===== src/rtl/sciacc_ram_dma_pkg.sv =====
// sciacc_ram_dma_pkg
// Shared definitions for the response-FIFO-to-RAM write DMA:
//   - default parameter constants
//   - write FSM state encoding
package sciacc_ram_dma_pkg;

    localparam int DEF_DATA_WIDTH = 32;
    localparam int DEF_ADDR_WIDTH = 12;
    localparam int DEF_FIFO_DEPTH = 16;
    localparam int DEF_LEN_WIDTH  = 8;

    typedef enum logic [1:0] {
        ST_IDLE,
        ST_WRITE,
        ST_STROBE,
        ST_DONE
    } dma_state_e;

endpackage


===== src/rtl/sciacc_ram_wr_dma_if.sv =====
// sciacc_ram_wr_dma_if
// Write port of the external RAM, as seen by the DMA.
//   master (DMA) : drives ram_wr_addr_l, ram_wr_data, CE_bar_l, RW_bar_l, OE_bar_l
//                  samples BUSY_bar_l, INTR_bar_l
//   slave  (RAM) : the reverse
// All strobes are active low.
interface sciacc_ram_wr_dma_if #(
    parameter int DATA_WIDTH = sciacc_ram_dma_pkg::DEF_DATA_WIDTH,
    parameter int ADDR_WIDTH = sciacc_ram_dma_pkg::DEF_ADDR_WIDTH
);
    logic [ADDR_WIDTH-1:0] ram_wr_addr_l;
    logic [DATA_WIDTH-1:0] ram_wr_data;
    logic                  CE_bar_l;
    logic                  RW_bar_l;
    logic                  OE_bar_l;
    logic                  BUSY_bar_l;
    logic                  INTR_bar_l;

    modport master (
        output ram_wr_addr_l, ram_wr_data, CE_bar_l, RW_bar_l, OE_bar_l,
        input  BUSY_bar_l, INTR_bar_l
    );

    modport slave (
        input  ram_wr_addr_l, ram_wr_data, CE_bar_l, RW_bar_l, OE_bar_l,
        output BUSY_bar_l, INTR_bar_l
    );
endinterface


===== src/rtl/generic_fifo.sv =====
// generic_fifo
// Synchronous show-ahead FIFO: the head word is always visible on
// fifo_data_out while fifo_data_out_vld is high.
//   clk, reset          : clock, synchronous active-high reset
//   fifo_data_in/_push  : write port; a push while full is ignored
//   fifo_data_out_pop   : consume the head; ignored while empty
//   fifo_data_out/_vld  : head word and non-empty flag
//   fifo_full           : all FIFO_DEPTH entries occupied
module generic_fifo #(
    parameter int FIFO_DATA_WIDTH = 32,
    parameter int FIFO_DEPTH      = 16
) (
    input  logic                       clk,
    input  logic                       reset,
    input  logic [FIFO_DATA_WIDTH-1:0] fifo_data_in,
    input  logic                       fifo_data_in_push,
    input  logic                       fifo_data_out_pop,
    output logic [FIFO_DATA_WIDTH-1:0] fifo_data_out,
    output logic                       fifo_data_out_vld,
    output logic                       fifo_full
);
    localparam int AW = $clog2(FIFO_DEPTH);

    logic [FIFO_DATA_WIDTH-1:0] mem_q [FIFO_DEPTH];
    // One extra pointer bit distinguishes full from empty.
    logic [AW:0] wr_ptr_q, wr_ptr_d;
    logic [AW:0] rd_ptr_q, rd_ptr_d;
    logic        push_ok, pop_ok;

    assign fifo_full         = (wr_ptr_q[AW] != rd_ptr_q[AW]) &&
                               (wr_ptr_q[AW-1:0] == rd_ptr_q[AW-1:0]);
    assign fifo_data_out_vld = (wr_ptr_q != rd_ptr_q);
    assign fifo_data_out     = mem_q[rd_ptr_q[AW-1:0]];

    assign push_ok  = fifo_data_in_push & ~fifo_full;
    assign pop_ok   = fifo_data_out_pop & fifo_data_out_vld;
    assign wr_ptr_d = wr_ptr_q + (AW+1)'(push_ok);
    assign rd_ptr_d = rd_ptr_q + (AW+1)'(pop_ok);

    always_ff @(posedge clk) begin
        if (reset) begin
            wr_ptr_q <= '0;
            rd_ptr_q <= '0;
        end else begin
            wr_ptr_q <= wr_ptr_d;
            rd_ptr_q <= rd_ptr_d;
        end
    end

    always_ff @(posedge clk) begin
        if (push_ok) mem_q[wr_ptr_q[AW-1:0]] <= fifo_data_in;
    end
endmodule


===== src/rtl/sciacc_ram_wr_dma.sv =====
// sciacc_ram_wr_dma
// Buffers response words in a FIFO and writes a batch of them to
// consecutive RAM addresses, one CE/RW strobe per word, honouring the
// RAM's BUSY_bar_l back-pressure.
//   clk, reset                          : clock, synchronous active-high reset
//   fifo_data_in, fifo_data_in_push     : response word input
//   fifo_ready                          : FIFO not full
//   base_addr, batch_len, batch_start   : batch descriptor and start strobe
//   batch_busy, batch_done, batch_abort : batch status
//   overflow_err                        : sticky, a push hit a full FIFO
//   ram                                 : RAM write port (master modport)
// Build option: define SCIACC_RAM_WR_INTR_EN to let INTR_bar_l=0 abort a
// running batch (FIFO left unpopped). Undefined, INTR_bar_l is ignored.
module sciacc_ram_wr_dma
    import sciacc_ram_dma_pkg::*;
#(
    parameter int DATA_WIDTH = DEF_DATA_WIDTH,
    parameter int ADDR_WIDTH = DEF_ADDR_WIDTH,
    parameter int FIFO_DEPTH = DEF_FIFO_DEPTH,
    parameter int LEN_WIDTH  = DEF_LEN_WIDTH
) (
    input  logic                  clk,
    input  logic                  reset,
    input  logic [DATA_WIDTH-1:0] fifo_data_in,
    input  logic                  fifo_data_in_push,
    output logic                  fifo_ready,
    input  logic [ADDR_WIDTH-1:0] base_addr,
    input  logic [LEN_WIDTH-1:0]  batch_len,
    input  logic                  batch_start,
    output logic                  batch_busy,
    output logic                  batch_done,
    output logic                  batch_abort,
    output logic                  overflow_err,
    sciacc_ram_wr_dma_if.master   ram
);
    dma_state_e            state_q;
    logic [ADDR_WIDTH-1:0] addr_q;
    logic [LEN_WIDTH-1:0]  cnt_q;
    logic [ADDR_WIDTH-1:0] wr_addr_q;
    logic [DATA_WIDTH-1:0] wr_data_q;
    logic                  strobe_n_q;
    logic                  done_q, abort_q, ovf_q;

    logic [DATA_WIDTH-1:0] fifo_head;
    logic                  fifo_vld, fifo_full, fifo_pop;
    logic                  intr_abort;

`ifdef SCIACC_RAM_WR_INTR_EN
    assign intr_abort = ~ram.INTR_bar_l;
`else
    logic unused_intr;
    assign unused_intr = ram.INTR_bar_l;
    assign intr_abort  = 1'b0;
`endif

    // Pop only on a completed write; an abort in the same cycle wins.
    assign fifo_pop = (state_q == ST_STROBE) && ram.BUSY_bar_l && !intr_abort;

    generic_fifo #(
        .FIFO_DATA_WIDTH (DATA_WIDTH),
        .FIFO_DEPTH      (FIFO_DEPTH)
    ) u_fifo (
        .clk               (clk),
        .reset             (reset),
        .fifo_data_in      (fifo_data_in),
        .fifo_data_in_push (fifo_data_in_push),
        .fifo_data_out_pop (fifo_pop),
        .fifo_data_out     (fifo_head),
        .fifo_data_out_vld (fifo_vld),
        .fifo_full         (fifo_full)
    );

    always_ff @(posedge clk) begin
        if (reset) begin
            state_q    <= ST_IDLE;
            addr_q     <= '0;
            cnt_q      <= '0;
            wr_addr_q  <= '0;
            wr_data_q  <= '0;
            strobe_n_q <= 1'b1;
            done_q     <= 1'b0;
            abort_q    <= 1'b0;
            ovf_q      <= 1'b0;
        end else begin
            done_q  <= 1'b0;
            abort_q <= 1'b0;
            // The FIFO drops a push while full, even if it pops that cycle.
            ovf_q   <= ovf_q | (fifo_data_in_push & fifo_full);
            case (state_q)
                ST_IDLE: begin
                    if (batch_start) begin
                        addr_q  <= base_addr;
                        cnt_q   <= batch_len;
                        state_q <= ST_WRITE;
                    end
                end
                ST_WRITE: begin
                    if (intr_abort) begin
                        done_q  <= 1'b1;
                        abort_q <= 1'b1;
                        state_q <= ST_DONE;
                    end else if (cnt_q == '0) begin
                        done_q  <= 1'b1;
                        state_q <= ST_DONE;
                    end else if (fifo_vld) begin
                        wr_addr_q  <= addr_q;
                        wr_data_q  <= fifo_head;
                        strobe_n_q <= 1'b0;
                        state_q    <= ST_STROBE;
                    end
                end
                ST_STROBE: begin
                    if (intr_abort) begin
                        strobe_n_q <= 1'b1;
                        done_q     <= 1'b1;
                        abort_q    <= 1'b1;
                        state_q    <= ST_DONE;
                    end else if (ram.BUSY_bar_l) begin
                        strobe_n_q <= 1'b1;
                        addr_q     <= addr_q + ADDR_WIDTH'(1);
                        cnt_q      <= cnt_q - LEN_WIDTH'(1);
                        state_q    <= ST_WRITE;
                    end
                end
                ST_DONE: state_q <= ST_IDLE;
                default: state_q <= ST_IDLE;
            endcase
        end
    end

    assign fifo_ready        = ~fifo_full;
    assign batch_busy        = (state_q != ST_IDLE);
    assign batch_done        = done_q;
    assign batch_abort       = abort_q;
    assign overflow_err      = ovf_q;
    assign ram.ram_wr_addr_l = wr_addr_q;
    assign ram.ram_wr_data   = wr_data_q;
    assign ram.CE_bar_l      = strobe_n_q;
    assign ram.RW_bar_l      = strobe_n_q;
    assign ram.OE_bar_l      = 1'b1;
endmodule


===== src/flat_wrapper.sv =====
// flat-port wrapper written by rule: the top's interface ports become plain ports
module sciacc_ram_wr_dma_flat import sciacc_ram_dma_pkg::*;
#(
    parameter int DATA_WIDTH = DEF_DATA_WIDTH,
    parameter int ADDR_WIDTH = DEF_ADDR_WIDTH,
    parameter int FIFO_DEPTH = DEF_FIFO_DEPTH,
    parameter int LEN_WIDTH  = DEF_LEN_WIDTH
)
  (clk, reset, fifo_data_in, fifo_data_in_push, fifo_ready, base_addr, batch_len, batch_start, batch_busy, batch_done, batch_abort, overflow_err, ram_ram_wr_addr_l, ram_ram_wr_data, ram_CE_bar_l, ram_RW_bar_l, ram_OE_bar_l, ram_BUSY_bar_l, ram_INTR_bar_l);
  sciacc_ram_wr_dma_if #(.DATA_WIDTH(DATA_WIDTH), .ADDR_WIDTH(ADDR_WIDTH)) ram_i ();
  input  logic clk;
  input  logic reset;
  input  logic [DATA_WIDTH-1:0] fifo_data_in;
  input  logic fifo_data_in_push;
  output logic fifo_ready;
  input  logic [ADDR_WIDTH-1:0] base_addr;
  input  logic [LEN_WIDTH-1:0] batch_len;
  input  logic batch_start;
  output logic batch_busy;
  output logic batch_done;
  output logic batch_abort;
  output logic overflow_err;
  output wire logic [$bits(ram_i.ram_wr_addr_l)-1:0] ram_ram_wr_addr_l;
  output wire logic [$bits(ram_i.ram_wr_data)-1:0] ram_ram_wr_data;
  output wire logic [$bits(ram_i.CE_bar_l)-1:0] ram_CE_bar_l;
  output wire logic [$bits(ram_i.RW_bar_l)-1:0] ram_RW_bar_l;
  output wire logic [$bits(ram_i.OE_bar_l)-1:0] ram_OE_bar_l;
  input wire logic [$bits(ram_i.BUSY_bar_l)-1:0] ram_BUSY_bar_l;
  input wire logic [$bits(ram_i.INTR_bar_l)-1:0] ram_INTR_bar_l;
  assign ram_ram_wr_addr_l = ram_i.ram_wr_addr_l;
  assign ram_ram_wr_data = ram_i.ram_wr_data;
  assign ram_CE_bar_l = ram_i.CE_bar_l;
  assign ram_RW_bar_l = ram_i.RW_bar_l;
  assign ram_OE_bar_l = ram_i.OE_bar_l;
  assign ram_i.BUSY_bar_l = ram_BUSY_bar_l;
  assign ram_i.INTR_bar_l = ram_INTR_bar_l;
  sciacc_ram_wr_dma #(.DATA_WIDTH(DATA_WIDTH), .ADDR_WIDTH(ADDR_WIDTH), .FIFO_DEPTH(FIFO_DEPTH), .LEN_WIDTH(LEN_WIDTH)) u_core (.clk(clk), .reset(reset), .fifo_data_in(fifo_data_in), .fifo_data_in_push(fifo_data_in_push), .fifo_ready(fifo_ready), .base_addr(base_addr), .batch_len(batch_len), .batch_start(batch_start), .batch_busy(batch_busy), .batch_done(batch_done), .batch_abort(batch_abort), .overflow_err(overflow_err), .ram(ram_i));
endmodule

===== config.mk =====
export PLATFORM = asap7
export DESIGN_NAME = sciacc_ram_wr_dma_flat
export DESIGN_NICKNAME = d
export VERILOG_FILES = /design/src/rtl/sciacc_ram_dma_pkg.sv /design/src/rtl/sciacc_ram_wr_dma_if.sv /design/src/rtl/generic_fifo.sv /design/src/rtl/sciacc_ram_wr_dma.sv /design/src/flat_wrapper.sv
export SDC_FILE = /design/constraint.sdc
export NUM_CORES = 1
export LEC_CHECK = 0
export ABC_AREA = 0
export BUFFER_PORTS_ARGS = -buffer_cell BUFx2_ASAP7_75t_R
export CORE_MARGIN = 1.2
export CORE_UTILIZATION = 50
export CORNER = TC
export CTS_CLUSTER_DIAMETER = 20
export CTS_CLUSTER_SIZE = 28
export DETAILED_ROUTE_END_ITERATION = 8
export GPL_ROUTABILITY_DRIVEN = 0
export PLACE_DENSITY_LB_ADDON = 0.08
export SLEW_MARGIN = 20
export SYNTH_ARGS = -nofsm -noshare
export SYNTH_HDL_FRONTEND = slang
export SYNTH_SLANG_ARGS = --single-unit

===== constraint.sdc =====
# times in ps, capacitances in fF
create_clock -name clk -period 920 [get_ports clk]
set_clock_uncertainty 5 [all_clocks]
set_input_delay 138 -clock clk [delete_from_list [all_inputs] [get_ports clk]]
set_output_delay 138 -clock clk [all_outputs]
set_load 2 [all_outputs]

* Word level (Yosys, flattened, before mapping)
Memory sizes are Yosys's and may differ from the RTL's. A register that Yosys moved wholly into a read port is not among the register bits. Cells that the tools add are included.
Storage, ports and cells: flip-flop bits (word level) 47, memory bits (writable) 512, bits of input ports 58, output and inout port bits 52, logic and storage cells 62, memories 1
Cells by class: $add $sub $neg 4, equality and inequality tests 11, multiplexer cells 18, bitwise operators 7, reductions and logical operators 12
Memory list:
- u_core.u_fifo.mem_q | words 16, width 32, read ports 1, clocked after Yosys merged registers in 1, write ports 1, RTL line generic_fifo.sv:24 | logic [FIFO_DATA_WIDTH-1:0] mem_q [FIFO_DEPTH];
Operators by type and width (number):
- 12-bit 2-to-1 mux | 2
- 12-bit one-hot mux with 2 select lines | 1
- 8-bit 2-to-1 mux | 2
- 8-bit one-hot mux with 2 select lines | 1
- 12-bit by 1-bit adder with 12-bit output, second input constant | 1
- 5-bit by 1-bit adder with 5-bit output | 2
- 3-bit AND reduction | 3
- 8-bit logical NOT | 1
- 2-bit 2-to-1 mux | 4
- 2-bit inequality test, second input constant | 4
- 2-bit one-hot mux with 4 select lines | 1
- 8-bit by 1-bit subtractor with 8-bit output, second input constant | 1
- 1-bit 2-to-1 mux | 6
- 2-bit nonzero test | 3
- 5-bit inequality test | 1
- 2-bit equality test, second input constant | 2
- 4-bit equality test | 1
- 4-bit AND reduction | 1
- 1-bit AND | 3
- 3-bit by 2-bit inequality test with 1-bit output, second input constant | 1
- 1-bit NOT | 3
- 2-bit by 1-bit equality test with 1-bit output, second input constant | 1
- 1-bit logical AND | 2
- 2-bit logical NOT | 1
- 4 further kinds | 4

* Logic depth before layout (Yosys ltp)
Gate-level depths: netlist of the first run.
depth after elaboration 6, mapped depth 10, gate-level depth less buffers 6

* Hierarchy
From an unflattened synthesis of the first run, not the netlist that was laid out.
Second synthesis, totals: cells, all modules 3071, area total of the unflattened synthesis 398.792 um2
Modules (own cells, without submodules):
- generic_fifo | times used 1, cells an instance 2687, area each 350.911 um2, seq. area each 152.215 um2
- sciacc_ram_wr_dma | times used 1, cells an instance 384, area each 47.881 um2, seq. area each 20.120 um2

* Worst setup path before layout of the first run
OpenSTA, ideal clock, no wires.
kind register -> output, start register u_core.u_fifo.wr_ptr_q[2], end output port fifo_ready, arrival time 212.9 ps, required time 777.0 ps, slack 564.1 ps, stages on the path, launching flop included 7, path buffers 3, cells stage by stage DFFHQNx1 > BUFx4f > XNOR2x1 > AND5x2 > INVx4 > BUFx6f > BUFx2
On the way: longest elaborated chain between the ends 3
Ends and longest elaborated chain:
- start, declared | RTL line generic_fifo.sv:26 | logic [AW:0] wr_ptr_q, wr_ptr_d;
- start signal, assigned | RTL line generic_fifo.sv:45 | wr_ptr_q <= wr_ptr_d;
- 4-bit equality test | RTL line generic_fifo.sv:31 | (wr_ptr_q[AW-1:0] == rd_ptr_q[AW-1:0]);
- 1-bit logical AND | RTL line generic_fifo.sv:30 | assign fifo_full = (wr_ptr_q[AW] != rd_ptr_q[AW]) &&
- 1-bit NOT | RTL line sciacc_ram_wr_dma.sv:131 | assign fifo_ready = ~fifo_full;
- end, declared | RTL line flat_wrapper.sv:15 | output logic fifo_ready;
Every way passes these cells.

* Worst setup path after layout of the first run
start register u_core.u_fifo.rd_ptr_q[3], end memory u_core.u_fifo.mem_q[4][7]
On the way: longest elaborated chain between the ends 6
Ends and longest elaborated chain:
- start, declared | RTL line generic_fifo.sv:27 | logic [AW:0] rd_ptr_q, rd_ptr_d;
- start signal, assigned | RTL line generic_fifo.sv:46 | rd_ptr_q <= rd_ptr_d;
- 4-bit equality test | RTL line generic_fifo.sv:31
- 1-bit logical AND | RTL line generic_fifo.sv:30
- 1-bit NOT | RTL line generic_fifo.sv:35 | assign push_ok = fifo_data_in_push & ~fifo_full;
- 1-bit AND | RTL line generic_fifo.sv:35
- 1-bit 2-to-1 mux | RTL line generic_fifo.sv:51 | if (push_ok) mem_q[wr_ptr_q[AW-1:0]] <= fifo_data_in;
- 1-bit 2-to-1 mux (not written as such) | RTL line generic_fifo.sv:51
- end, declared | RTL line generic_fifo.sv:24
Every way passes these cells.

==> results of run 1 <==
[power by group through the flow]
| stage | clock, mW | sequential, mW | combinational (mW) |
|---|---|---|---|
| after floorplan | 0 | 1.01 | 0.305 |
| after global placement | 0 | 1.02 | 0.326 |
| after detailed placement | 0 | 1.02 | 0.330 |
| after CTS | 0.446 | 0.993 | 0.332 |
| after global routing | 0.465 | 0.997 | 0.351 |
| final | 0.441 | 0.992 | 0.333 |
[worst max-delay path, delay by kind of cell, from the launching register on]
family | cells | cell delay, ps
buffers and inverters | 2 | 154
AND/OR/NAND/NOR | 3 | 175
flip-flops | 1 | 124
AO/OA/AOI/OAI | 1 | 28
XOR/XNOR | 1 | 45
[registers in the layout, indices dropped and copies added, names as in the netlist, 2 cells and up]
name and count:
u_core.addr_q 12, u_core.u_fifo.mem_q 512, u_core.state_q 2, u_core.ram.ram_wr_data 32, u_core.ram.ram_wr_addr_l 12, u_core.u_fifo.rd_ptr_q 5, u_core.cnt_q 8, u_core.u_fifo.wr_ptr_q 5
[through the flow]
| stage | cell area, sq um | total power, mW |
|---|---|---|
| after floorplan | 405 | 1.32 |
| after global placement | 396 | 1.35 |
| after detailed placement | 396 | 1.35 |
| after CTS | 405 | 1.77 |
| after global routing | 406 | 1.81 |
| final | 406 | 1.77 |
[per-layer routing]
| metal | routed length, microns | GRT usage, % | part of all wire, % | vias up |
|---|---|---|---|---|
| M2 | 3860 | 28.6 | 42 | 15200 |
| M6 | 0 | 0 | 0 | 0 |
| M3 | 4360 | 22.7 | 47 | 1506 |
| M5 | 162 | 1.50 | 1.8 | 0 |
| M7 | 0 | 0 | 0 | - |
| M1 | - | - | - | 10300 |
| M4 | 799 | 1.40 | 8.7 | 113 |
[area by class of cell]
class / count / area share [%]
Timing Repair Buffer: 147 / 3.19
Multi-Input combinational cell: 1975 / 47.3
Clock buffer: 35 / 2.05
Clock inverter: 2 / 0.172
Tap cell: 261 / 1.87
Sequential cell: 591 / 42.5
Inverter: 273 / 2.97
Tie cell: 2 / 0.0215
[cell usage in the layout (no fill, tap or decap), drive strengths merged, types with 3 or more instances in the layout]
cell type  count
NOR2         342
AO32          34
AND3          17
INV          274
AOI221        39
OAI21         62
NAND2        359
DFFHQN       591
OR3          102
OA21          72
AOI21          3
XOR2           6
OA211        242
AO21         483
AND4          82
OR4            7
AO221          3
XNOR2          9
AND5           6
AO22           5
AND2          92
BUF          182
OR2            3
[logic make-up (layout without fill, tap and decap cells)]
family                 count (synthesis)  count (layout)  synth area share, %
AND/OR/NAND/NOR                     1013            1013                 22.3
AO/OA/AOI/OAI                        947             947                 24.4
buffers and inverters                593             457                 10.1
flip-flops                           591             591                 42.5
XOR/XNOR                              15              15                0.608
other                                  2               2               0.0216
[worst paths after layout]
path / endpoint / slack, ps / start
setup reg to reg: u_core.u_fifo.mem_q[4][7]$_DFFE_PP_ / 340 / u_core.u_fifo.rd_ptr_q[3]$_SDFF_PP0_
hold reg to reg: u_core.u_fifo.mem_q[6][26]$_DFFE_PP_ / 46 / u_core.u_fifo.mem_q[6][26]$_DFFE_PP_
hold / removal: u_core.u_fifo.mem_q[6][26]$_DFFE_PP_ / 46 / u_core.u_fifo.mem_q[6][26]$_DFFE_PP_
setup / recovery: u_core.u_fifo.mem_q[4][7]$_DFFE_PP_ / 340 / u_core.u_fifo.rd_ptr_q[3]$_SDFF_PP0_
==> flow_summary.yaml, run 1 <==
worst_setup_path:
  timing.critical_path.from_type: "register"
  worstPathRequired_ps: 1004
  critical-path-slowest-cell: "DFFHQNx2"
  cpPeakStageDelay_ps: 124
  cp.arrival_ps: 664
  worst-path-max-fanout: 54
  worst-r2r-cell-count: 7
  timing.critical_path.to_type: "register"
  crit_type: "register to register"
  worstPathCellList: "XNOR2x1, AND5x2, INVx4, AND5x1, BUFx3, NOR2x1, AO21x1"
yosys:
  ys_async_sr_fraction_pct: 0
  seq_area_frac_synth_pct: 42.5
  postSynthNetCount: 3219
  synth-seq-cells: 591
  netlist_area_sq_um: 405
  number_of_distinct_library_cells_after_synthesis: 36
  synth_commonest_cells: "DFFHQNx1, AO21x1, NAND2x1"
  synth_most_common_cell: "DFFHQNx1"
  yosysWarnings: 1
  dominantRegCellSynth: "DFFHQNx1"
  post-synth-top-area-cell: "DFFHQNx1"
  netlist_instances: 3161
  postSynthAreaPerCell_sq_um: 0.128
  synth_top_cells_by_area: "DFFHQNx1, AO21x1, NAND2x1"
  yosys.area.top_type_share_pct: 42.5
grt:
  grt_pass1_wl_microns: 13600
  global_route.usage.total_pct: 11.2
  grt_remaining_overflow: 0
  pin_count_of_the_biggest_net_entering_global_routing: 130
  grt_pass1_vias: 23900
detailed_routing:
  drt_first_pass_iters: 4
  drt-total-wl_microns: 9180
  dr.first_iter.drc_count: 717
  drc_errors: 0
  postRouteAntennaNets: 0
  dr_total_vias: 27100
  post_drt_via_cell_ratio: 8.25
  drt-wirelength-per-cell_microns: 2.79
floorplan:
  top_level_ports: 110
  die_w_microns: 30.9
  rows: 104
  coreArea_sq_um: 798
  floorplan.initialDensity_pct: 50.8
  die_h_microns: 30.9
  design.die.area_sq_um: 953
worst_hold_path:
  hold_class: "register to register"
  hold_path_depth: 1
timing:
  drv_slew: 34
  fin_ws_ps: 340
  rsz_0062_raised_after_global_routing: "no"
  finalWorstPathRequiredPeriod_ps: 580
  setup_viol: 0
  worst_tran_pin_value_ps: 361
  fin_hold_ws_ps: 46.5
  setup-tns-final_ps: 0
  finalHoldViolCount: 0
  final_min_period_over_clock_period_pct: 63.0
  max_freq_mhz: 1720
  maxSlewHeadroom_pct: -12.9
power:
  power.leakage_nw: 373
  power.combinational.fraction_pct: 18.9
  cellInternalPower_mw: 1.30
  powerDensity_nw_per_um2: 4350
  switching_power_mw: 0.464
  power.ir.vdd_worst_mv: 1.87
  power.share.switching_pct: 26.3
  power_frac_clock_pct: 25.0
  share_seq_of_total_power_pct: 56.2
place:
  placed_wire_length_estimate_after_detailed_placement_microns: 5020
  port_buffers: 106
  dp_worst_setup_slack_ps: 359
  placed_cells_incl_taps: 3247
layout:
  final-instance-count-excl-fill: 3286
  nNetsFinal: 3073
  multiInputGateArea_sq_um: 192
  finish.utilization_pct: 50.9
  fillers: 4019
  antenna_cells: 0
  layout_overhead_on_the_synthesized_area_pct: 0.219
  ff_latch_area_sq_um: 172
  layout_cell_share_with_drive_strength_beyond_1_pct: 20.4
clocking:
  cts-root-buf: "BUFx8"
  cts_tree: "done"
  cts_made_buffers: 25
  cts_post_setup_buffers_inserted: 0
  clkSinkCount: 591
  worst_skew_pair.late_latency_ps: 102
  cts-hold-fix-buffers: 0
  clk_path_buf_depth: 3
  post_cts_resize_count: 0
  cts.htree.levels: 1
  clk_pin_slew_ps: 21
status:
  status: "complete, but fails checks"
  failed_checks: "max-slew violations"
run:
  max_cap_violations: 0
Power figures use the tool's default switching activity.
==> run 2, diff against run 1 <==
==> constraint.sdc (replaced) <==
# times in ps, capacitances in fF
create_clock -name clk -period 540 [get_ports clk]
set_clock_uncertainty 5 [all_clocks]
set_input_delay 81 -clock clk [delete_from_list [all_inputs] [get_ports clk]]
set_output_delay 81 -clock clk [all_outputs]
set_load 2 [all_outputs]
==> run 2 against run 1 <==
Effect of this change: the run now ends clean; count of clock-buffer cells in the layout fell by 1; power grew 70%; first-iteration DRC count decreased by 3.9%; non-clock buffer count up 25; sequential power up 70%; core utilization up 0.24 points; cell count is 0.73% higher; global-route usage decreased by 0.14 points; sequential cell count stayed put; routed wire length decreased by 1.0%; via count increased by 0.43%; critical path type is now register to output port; highest routed layer unchanged.
==> flow_summary.yaml, run 2 (synthesis results as in run 1) <==
grt:
  global_route.usage.total_pct: 11.0
  grt.busiest_layer: "M2"
  pin_count_of_the_biggest_net_entering_global_routing: 142
  use_m3_pct: 22.3
  global_route.usage.m2_pct: 28.2
  grt_remaining_overflow: 0
  m4_layer_usage_reported_by_global_route_pct: 1.56
  grt_pass1_vias: 23800
  grt_pass1_wl_microns: 13500
timing:
  setup_viol: 0
  final_min_period_over_clock_period_pct: 96.6
  fin_hold_ws_ps: 6.54
  maxSlewHeadroom_pct: 17.2
  setup-tns-final_ps: 0
  max_freq_mhz: 1920
  finalHoldViolCount: 0
  rsz_0062_raised_after_global_routing: "no"
  drv_slew: 0
  worst_tran_pin_value_ps: 265
  finalWorstPathRequiredPeriod_ps: 522
worst_setup_path:
  sum_of_buffers_and_inverters_on_the_critical_path: 3
  cp_num_cells: 5
  worstReg2RegStart: "u_core.u_fifo.wr_ptr_q[1]$_SDFF_PP0_"
  crit_type: "register to output port"
  worstPathRequired_ps: 454
  ff2ff_setup_slack_ps: 106
  worst-path-max-fanout: 48
  cp-startpoint: "u_core.u_fifo.wr_ptr_q[1]$_SDFF_PP0_"
  cp.arrival_ps: 436
  worst-r2r-cell-count: 7
  timing.critical_path.from_type: "register"
  cpPeakStageDelay_ps: 93
  timing.critical_path.to: "fifo_ready"
  worstPathCellList: "XNOR2x1, AND5x2, INVx4, BUFx6f, BUFx2"
  timing.critical_path.to_type: "output port"
  critical-path-slowest-cell: "DFFHQNx1"
  crit_family: "buffers and inverters"
  crit-reg2reg-capture: "u_core.u_fifo.mem_q[8][15]$_DFFE_PP_"
clocking:
  worst_skew_pair.late_latency_ps: 105
  cts_tree: "done"
  clk_pin_slew_ps: 21
  cts.htree.levels: 1
  cts_made_buffers: 25
  cts-root-buf: "BUFx8"
  cts_post_setup_buffers_inserted: 0
  clk_path_buf_depth: 3
  clkSinkCount: 591
place:
  port_buffers: 106
  placed_wire_length_estimate_after_detailed_placement_microns: 5170
  placed_cells_incl_taps: 3268
  placedInstanceArea_sq_um: 398
power:
  powerDensity_nw_per_um2: 7360
  power.leakage_nw: 377
  total_power_mw: 3.00
  power.ir.vdd_worst_mv: 3.15
status:
  status: "finished, final reports clean"
layout:
  layout_cell_share_with_drive_strength_beyond_1_pct: 21.0
  stdcell_area_sq_um: 408
  nNetsFinal: 3098
  layout_overhead_on_the_synthesized_area_pct: 0.698
  largest_register_ff_count: 512
  antenna_cells: 0
  final-instance-count-excl-fill: 3310
  fillers: 4031
  layout.cells.most_common_list: "DFFHQNx1, AO21x1, NAND2x1"
  leading_cell_type_in_the_layout_fill_and_taps_excluded: "DFFHQNx1"
worst_hold_path:
  hold_class: "primary input to register"
  hold_path_startpoint: "base_addr[8]"
floorplan:
  rows: 104
  floorplan.initialDensity_pct: 50.8
  die_h_microns: 30.9
  top_level_ports: 110
  coreArea_sq_um: 798
  design.die.area_sq_um: 953
  die_w_microns: 30.9
detailed_routing:
  drt-wirelength-per-cell_microns: 2.75
  dr.first_iter.drc_count: 689
  drt-total-wl_microns: 9090
  dr_total_vias: 27200
  drc_errors: 0
  postRouteAntennaNets: 0
  post_drt_via_cell_ratio: 8.22
  drt_first_pass_iters: 6
run:
  max_cap_violations: 0
==> run 2: final cells by class <==
cell class	instances	area [sq um]	share of cell area, %
Multi-Input combinational cell	1975	192	47.1
Sequential cell	591	172	42.3
Timing Repair Buffer	172	14.9	3.66
Inverter	273	12.0	2.95
Clock buffer	34	8.24	2.02
Tap cell	261	7.61	1.87
Clock inverter	2	0.700	0.172
Tie cell	2	0.0875	0.0214
==> run 2: layer usage <==
layer / wire [microns] / vias up
M2: 3840 / 15300
M1: - / 10300
M7: 0 / -
M6: 0 / 0
M4: 781 / 131
M3: 4290 / 1478
M5: 168 / 0
==> run 2: stage by stage <==
step                      setup WS (ps)  util [%]
after floorplan                     225         -
after global placement              125      49.9
after detailed placement            119      49.9
after CTS                          18.0      51.1
after global routing              0.351      51.2
final                              18.3      51.2
==> run 2: repair_timing <==
item                       CTS  global route
hold buffers                 5             0
hold endpoints to repair     5             0
gates resized for setup      0             1
setup endpoints to repair    0             1
==> run 2: worst min-delay path by stage <==
stage,to,slack (ps),cells after the start
after floorplan,u_core.u_fifo.mem_q[6][13]$_DFFE_PP_,45,1
after global placement,u_core.u_fifo.mem_q[6][9]$_DFFE_PP_,47,1
after detailed placement,u_core.u_fifo.mem_q[6][30]$_DFFE_PP_,47,1
after CTS,u_core.addr_q[8]$_SDFFE_PP0P_,0.3,3
after global routing,u_core.addr_q[8]$_SDFFE_PP0P_,0.8,3
final,u_core.addr_q[8]$_SDFFE_PP0P_,7,3
==> run 2: where the power goes <==
group,total [mW],switching (mW),internal (mW)
logic,0.566,0.240,0.325
clock network,0.749,0.426,0.323
registers,1.69,0.122,1.57
==> run 2: worst min-delay path: cells and delay by family <==
family                 cells  cell delay, ps
buffers and inverters      1              15
and+or+nand+nor            1              12
AOI/OAI and AO/OA          1              16
==> run 3, diff against run 2 <==
--- a/config.mk
+++ b/config.mk
@@ -18,4 +18,6 @@
 export SLEW_MARGIN = 20
 export SYNTH_ARGS = -nofsm -noshare
 export SYNTH_HDL_FRONTEND = slang
+export SYNTH_HIERARCHICAL = 1
+export SYNTH_MINIMUM_KEEP_SIZE = 0
 export SYNTH_SLANG_ARGS = --single-unit
==> run 3 against run 2 <==
Effect of this change: worst hold slack better by 2.2 ps; global-route usage down 0.33 points; critical path type unchanged; core utilization down 0.16 points; power rose by 0.75%; synthesized area fell by 1.6%; critical path depth unchanged; first-iteration DRC count up 1.3%; die area fell by 1.5%; register-to-register slack got worse by 20 ps; combinational power down 6.7%; cell count is 1.9% lower.
==> flow_summary.yaml, run 3 <==
timing:
  maxSlewHeadroom_pct: 27.0
  setup_viol: 0
  fin_ws_ps: 43.8
  finalHoldViolCount: 0
  drv_slew: 0
  max_freq_mhz: 2020
  rsz_0062_raised_after_global_routing: "no"
  worst_tran_pin_value_ps: 234
  final_min_period_over_clock_period_pct: 91.9
  finalWorstPathRequiredPeriod_ps: 496
  setup-tns-final_ps: 0
yosys:
  dominantRegCellSynth: "DFFHQNx1"
  seq_area_frac_synth_pct: 43.2
  synth_top_cells_by_area: "DFFHQNx1, NAND2x1, AO21x1"
  share_of_the_synthesized_area_in_compound_gates_ao_oa_aoi_oai_pct: 24.1
  number_of_distinct_library_cells_after_synthesis: 40
  synth_most_common_cell: "DFFHQNx1"
  postSynthNetCount: 3129
  netlist_area_sq_um: 399
  postSynthAreaPerCell_sq_um: 0.130
  xor_xnor_fraction_of_synth_area_pct: 0.453
  synth_simple_gate_area_share_pct: 22.9
  yosys.area_share.adder_pct: 0
  yosys.area.top_type_share_pct: 43.2
  main_combinational_cell_family_by_area_after_synthesis: "compound AO/OA/AOI/OAI gates"
  synth_commonest_cells: "DFFHQNx1, NAND2x1, AO21x1"
  synth-seq-cells: 591
  netlist_instances: 3071
  post-synth-top-area-cell: "DFFHQNx1"
  ys_async_sr_fraction_pct: 0
  yosysWarnings: 34
clocking:
  cts_made_buffers: 25
  cts-root-buf: "BUFx8"
  cts.htree.levels: 1
  worst_skew_pair.late_latency_ps: 101
  cts_tree: "done"
  clk_pin_slew_ps: 24
  clkSinkCount: 591
  clk_path_buf_depth: 3
  post_cts_resize_count: 0
detailed_routing:
  drc_errors: 0
  wl_m4_microns: 594
  postRouteAntennaNets: 0
  routed-wl-m3_microns: 4260
  dr_total_vias: 25400
  drt-total-wl_microns: 8600
  wl_m2_microns: 3540
  dr.first_iter.drc_count: 698
  drt-wirelength-per-cell_microns: 2.65
  drt_first_pass_iters: 4
  post_drt_via_cell_ratio: 7.82
grt:
  grt_pass1_vias: 22700
  grt_pass1_wl_microns: 12800
  grt_remaining_overflow: 0
  pin_count_of_the_biggest_net_entering_global_routing: 125
  global_route.usage.total_pct: 10.7
layout:
  layout_overhead_on_the_synthesized_area_pct: 1.24
  layout.cells.most_common_list: "DFFHQNx1, NAND2x1, AO21x1"
  leading_cell_type_in_the_layout_fill_and_taps_excluded: "DFFHQNx1"
  antenna_cells: 0
  nNetsFinal: 3035
  fillers: 3997
  layout_cell_share_with_drive_strength_beyond_1_pct: 20.5
  largest_register_ff_count: 512
run:
  max_cap_violations: 0
floorplan:
  design.die.area_sq_um: 939
  coreArea_sq_um: 792
  floorplan.initialDensity_pct: 50.4
  die_w_microns: 30.6
  top_level_ports: 110
  rows: 104
  die_h_microns: 30.6
power:
  power.ir.vdd_worst_mv: 3.19
  power.leakage_nw: 370
  powerDensity_nw_per_um2: 7500
place:
  placed_wire_length_estimate_after_detailed_placement_microns: 5050
  dp_worst_setup_slack_ps: 96.8
  port_buffers: 106
worst_setup_path:
  cp.arrival_ps: 410
  timing.critical_path.to_type: "output port"
  timing.critical_path.from_type: "register"
  worstPathRequired_ps: 454
  crit_type: "register to output port"
  worst-path-max-fanout: 20
status:
  status: "finished, final reports clean"
worst_hold_path:
  hold_class: "primary input to register"
[run 3: cell types whose count changed after synthesis, sizes merged, moves of 40 or more]
cell	change
OAI21	+42
OA21	+40
NAND2	+135
AO33	+64
AND4	-66
OR3	-92
AND2	-74
OA211	-99
NOR2	+88
INV	-72
[run 3: cell type report]
type                       count  area (sq um)  share of cell area (%)
clock buffer                  34          8.24                    2.04
tie                            2        0.0875                  0.0217
tap                          261          7.61                    1.89
timing repair buffer         179          16.5                    4.08
sequential                   591           172                    42.7
inverter                     201          8.88                    2.20
multi-input combinational   1977           189                    46.9
clock inverter                 2         0.700                   0.173
[run 3: what timing repair did]
item                                   CTS  global route
setup endpoints to repair                0             0
hold buffers                             1             0
setup buffers                            0             0
endpoints found under the hold margin    1             0
[run 3: final timing paths]
check	startpoint	end	slack (ps)	cells after the start
min reg2reg	u_core/u_fifo/mem_q[12][14]$_DFFE_PP_	u_core/u_fifo/mem_q[12][14]$_DFFE_PP_	46	1
min	ram_BUSY_bar_l	u_core/ram.CE_bar_l$_SDFFE_PP1P_	9	2
max reg2reg	u_core/u_fifo/wr_ptr_q[3]$_SDFF_PP0_	u_core/ram.ram_wr_data[27]$_SDFFE_PP0P_	86	8
max	u_core/u_fifo/wr_ptr_q[3]$_SDFF_PP0_	fifo_ready	44	5
[run 3: cells by family (layout without fill, tap and decap cells)]
| kind of cell | Yosys count | count (layout) |
|---|---|---|
| simple gates | 1031 | 1031 |
| xor+xnor | 11 | 11 |
| flops | 591 | 591 |
| other cells | 2 | 2 |
| buf+inv | 501 | 416 |
| compound gates | 935 | 935 |
[run 3: power breakdown]
group | switching [mW] | leakage, nW | internal (mW)
combinational | 0.235 | 226 | 0.293
clock | 0.426 | 13.3 | 0.323
sequential | 0.151 | 130 | 1.60
total | 0.812 | 370 | 2.21
[run 3: per-stage QoR]
step                cell area [sq um]  std cells  total power, mW  hold WS (ps)  util, %
global placement                  394       3209             2.32          46.3     49.8
CTS                               403       3246             3.04          2.99     51.0
floorplan                         399       3071             2.27          45.2        -
finish                            404       3247             3.03          8.74     51.0
global route                      404       3247             3.11          1.42     51.0
detailed placement                394       3209             2.33          46.9     49.8
[run 3: routing by layer]
metal | share of wire (%) | GRT usage [%] | vias to the layer above
M7 | 0 | 0 | -
M6 | 0 | 0 | 0
M2 | 41 | 25.6 | 14200
M1 | - | - | 9967
M5 | 2.3 | 1.62 | 0
M3 | 50 | 23.0 | 1145
M4 | 6.9 | 1.63 | 115
[run 3: worst max-delay path, cell delays in order, from the launching register on]
cell and delay, ps:
DFFHQNx1 79, XOR2x1 38, OR5x1 97, INVx1 49, INVx1 15, BUFx2 24
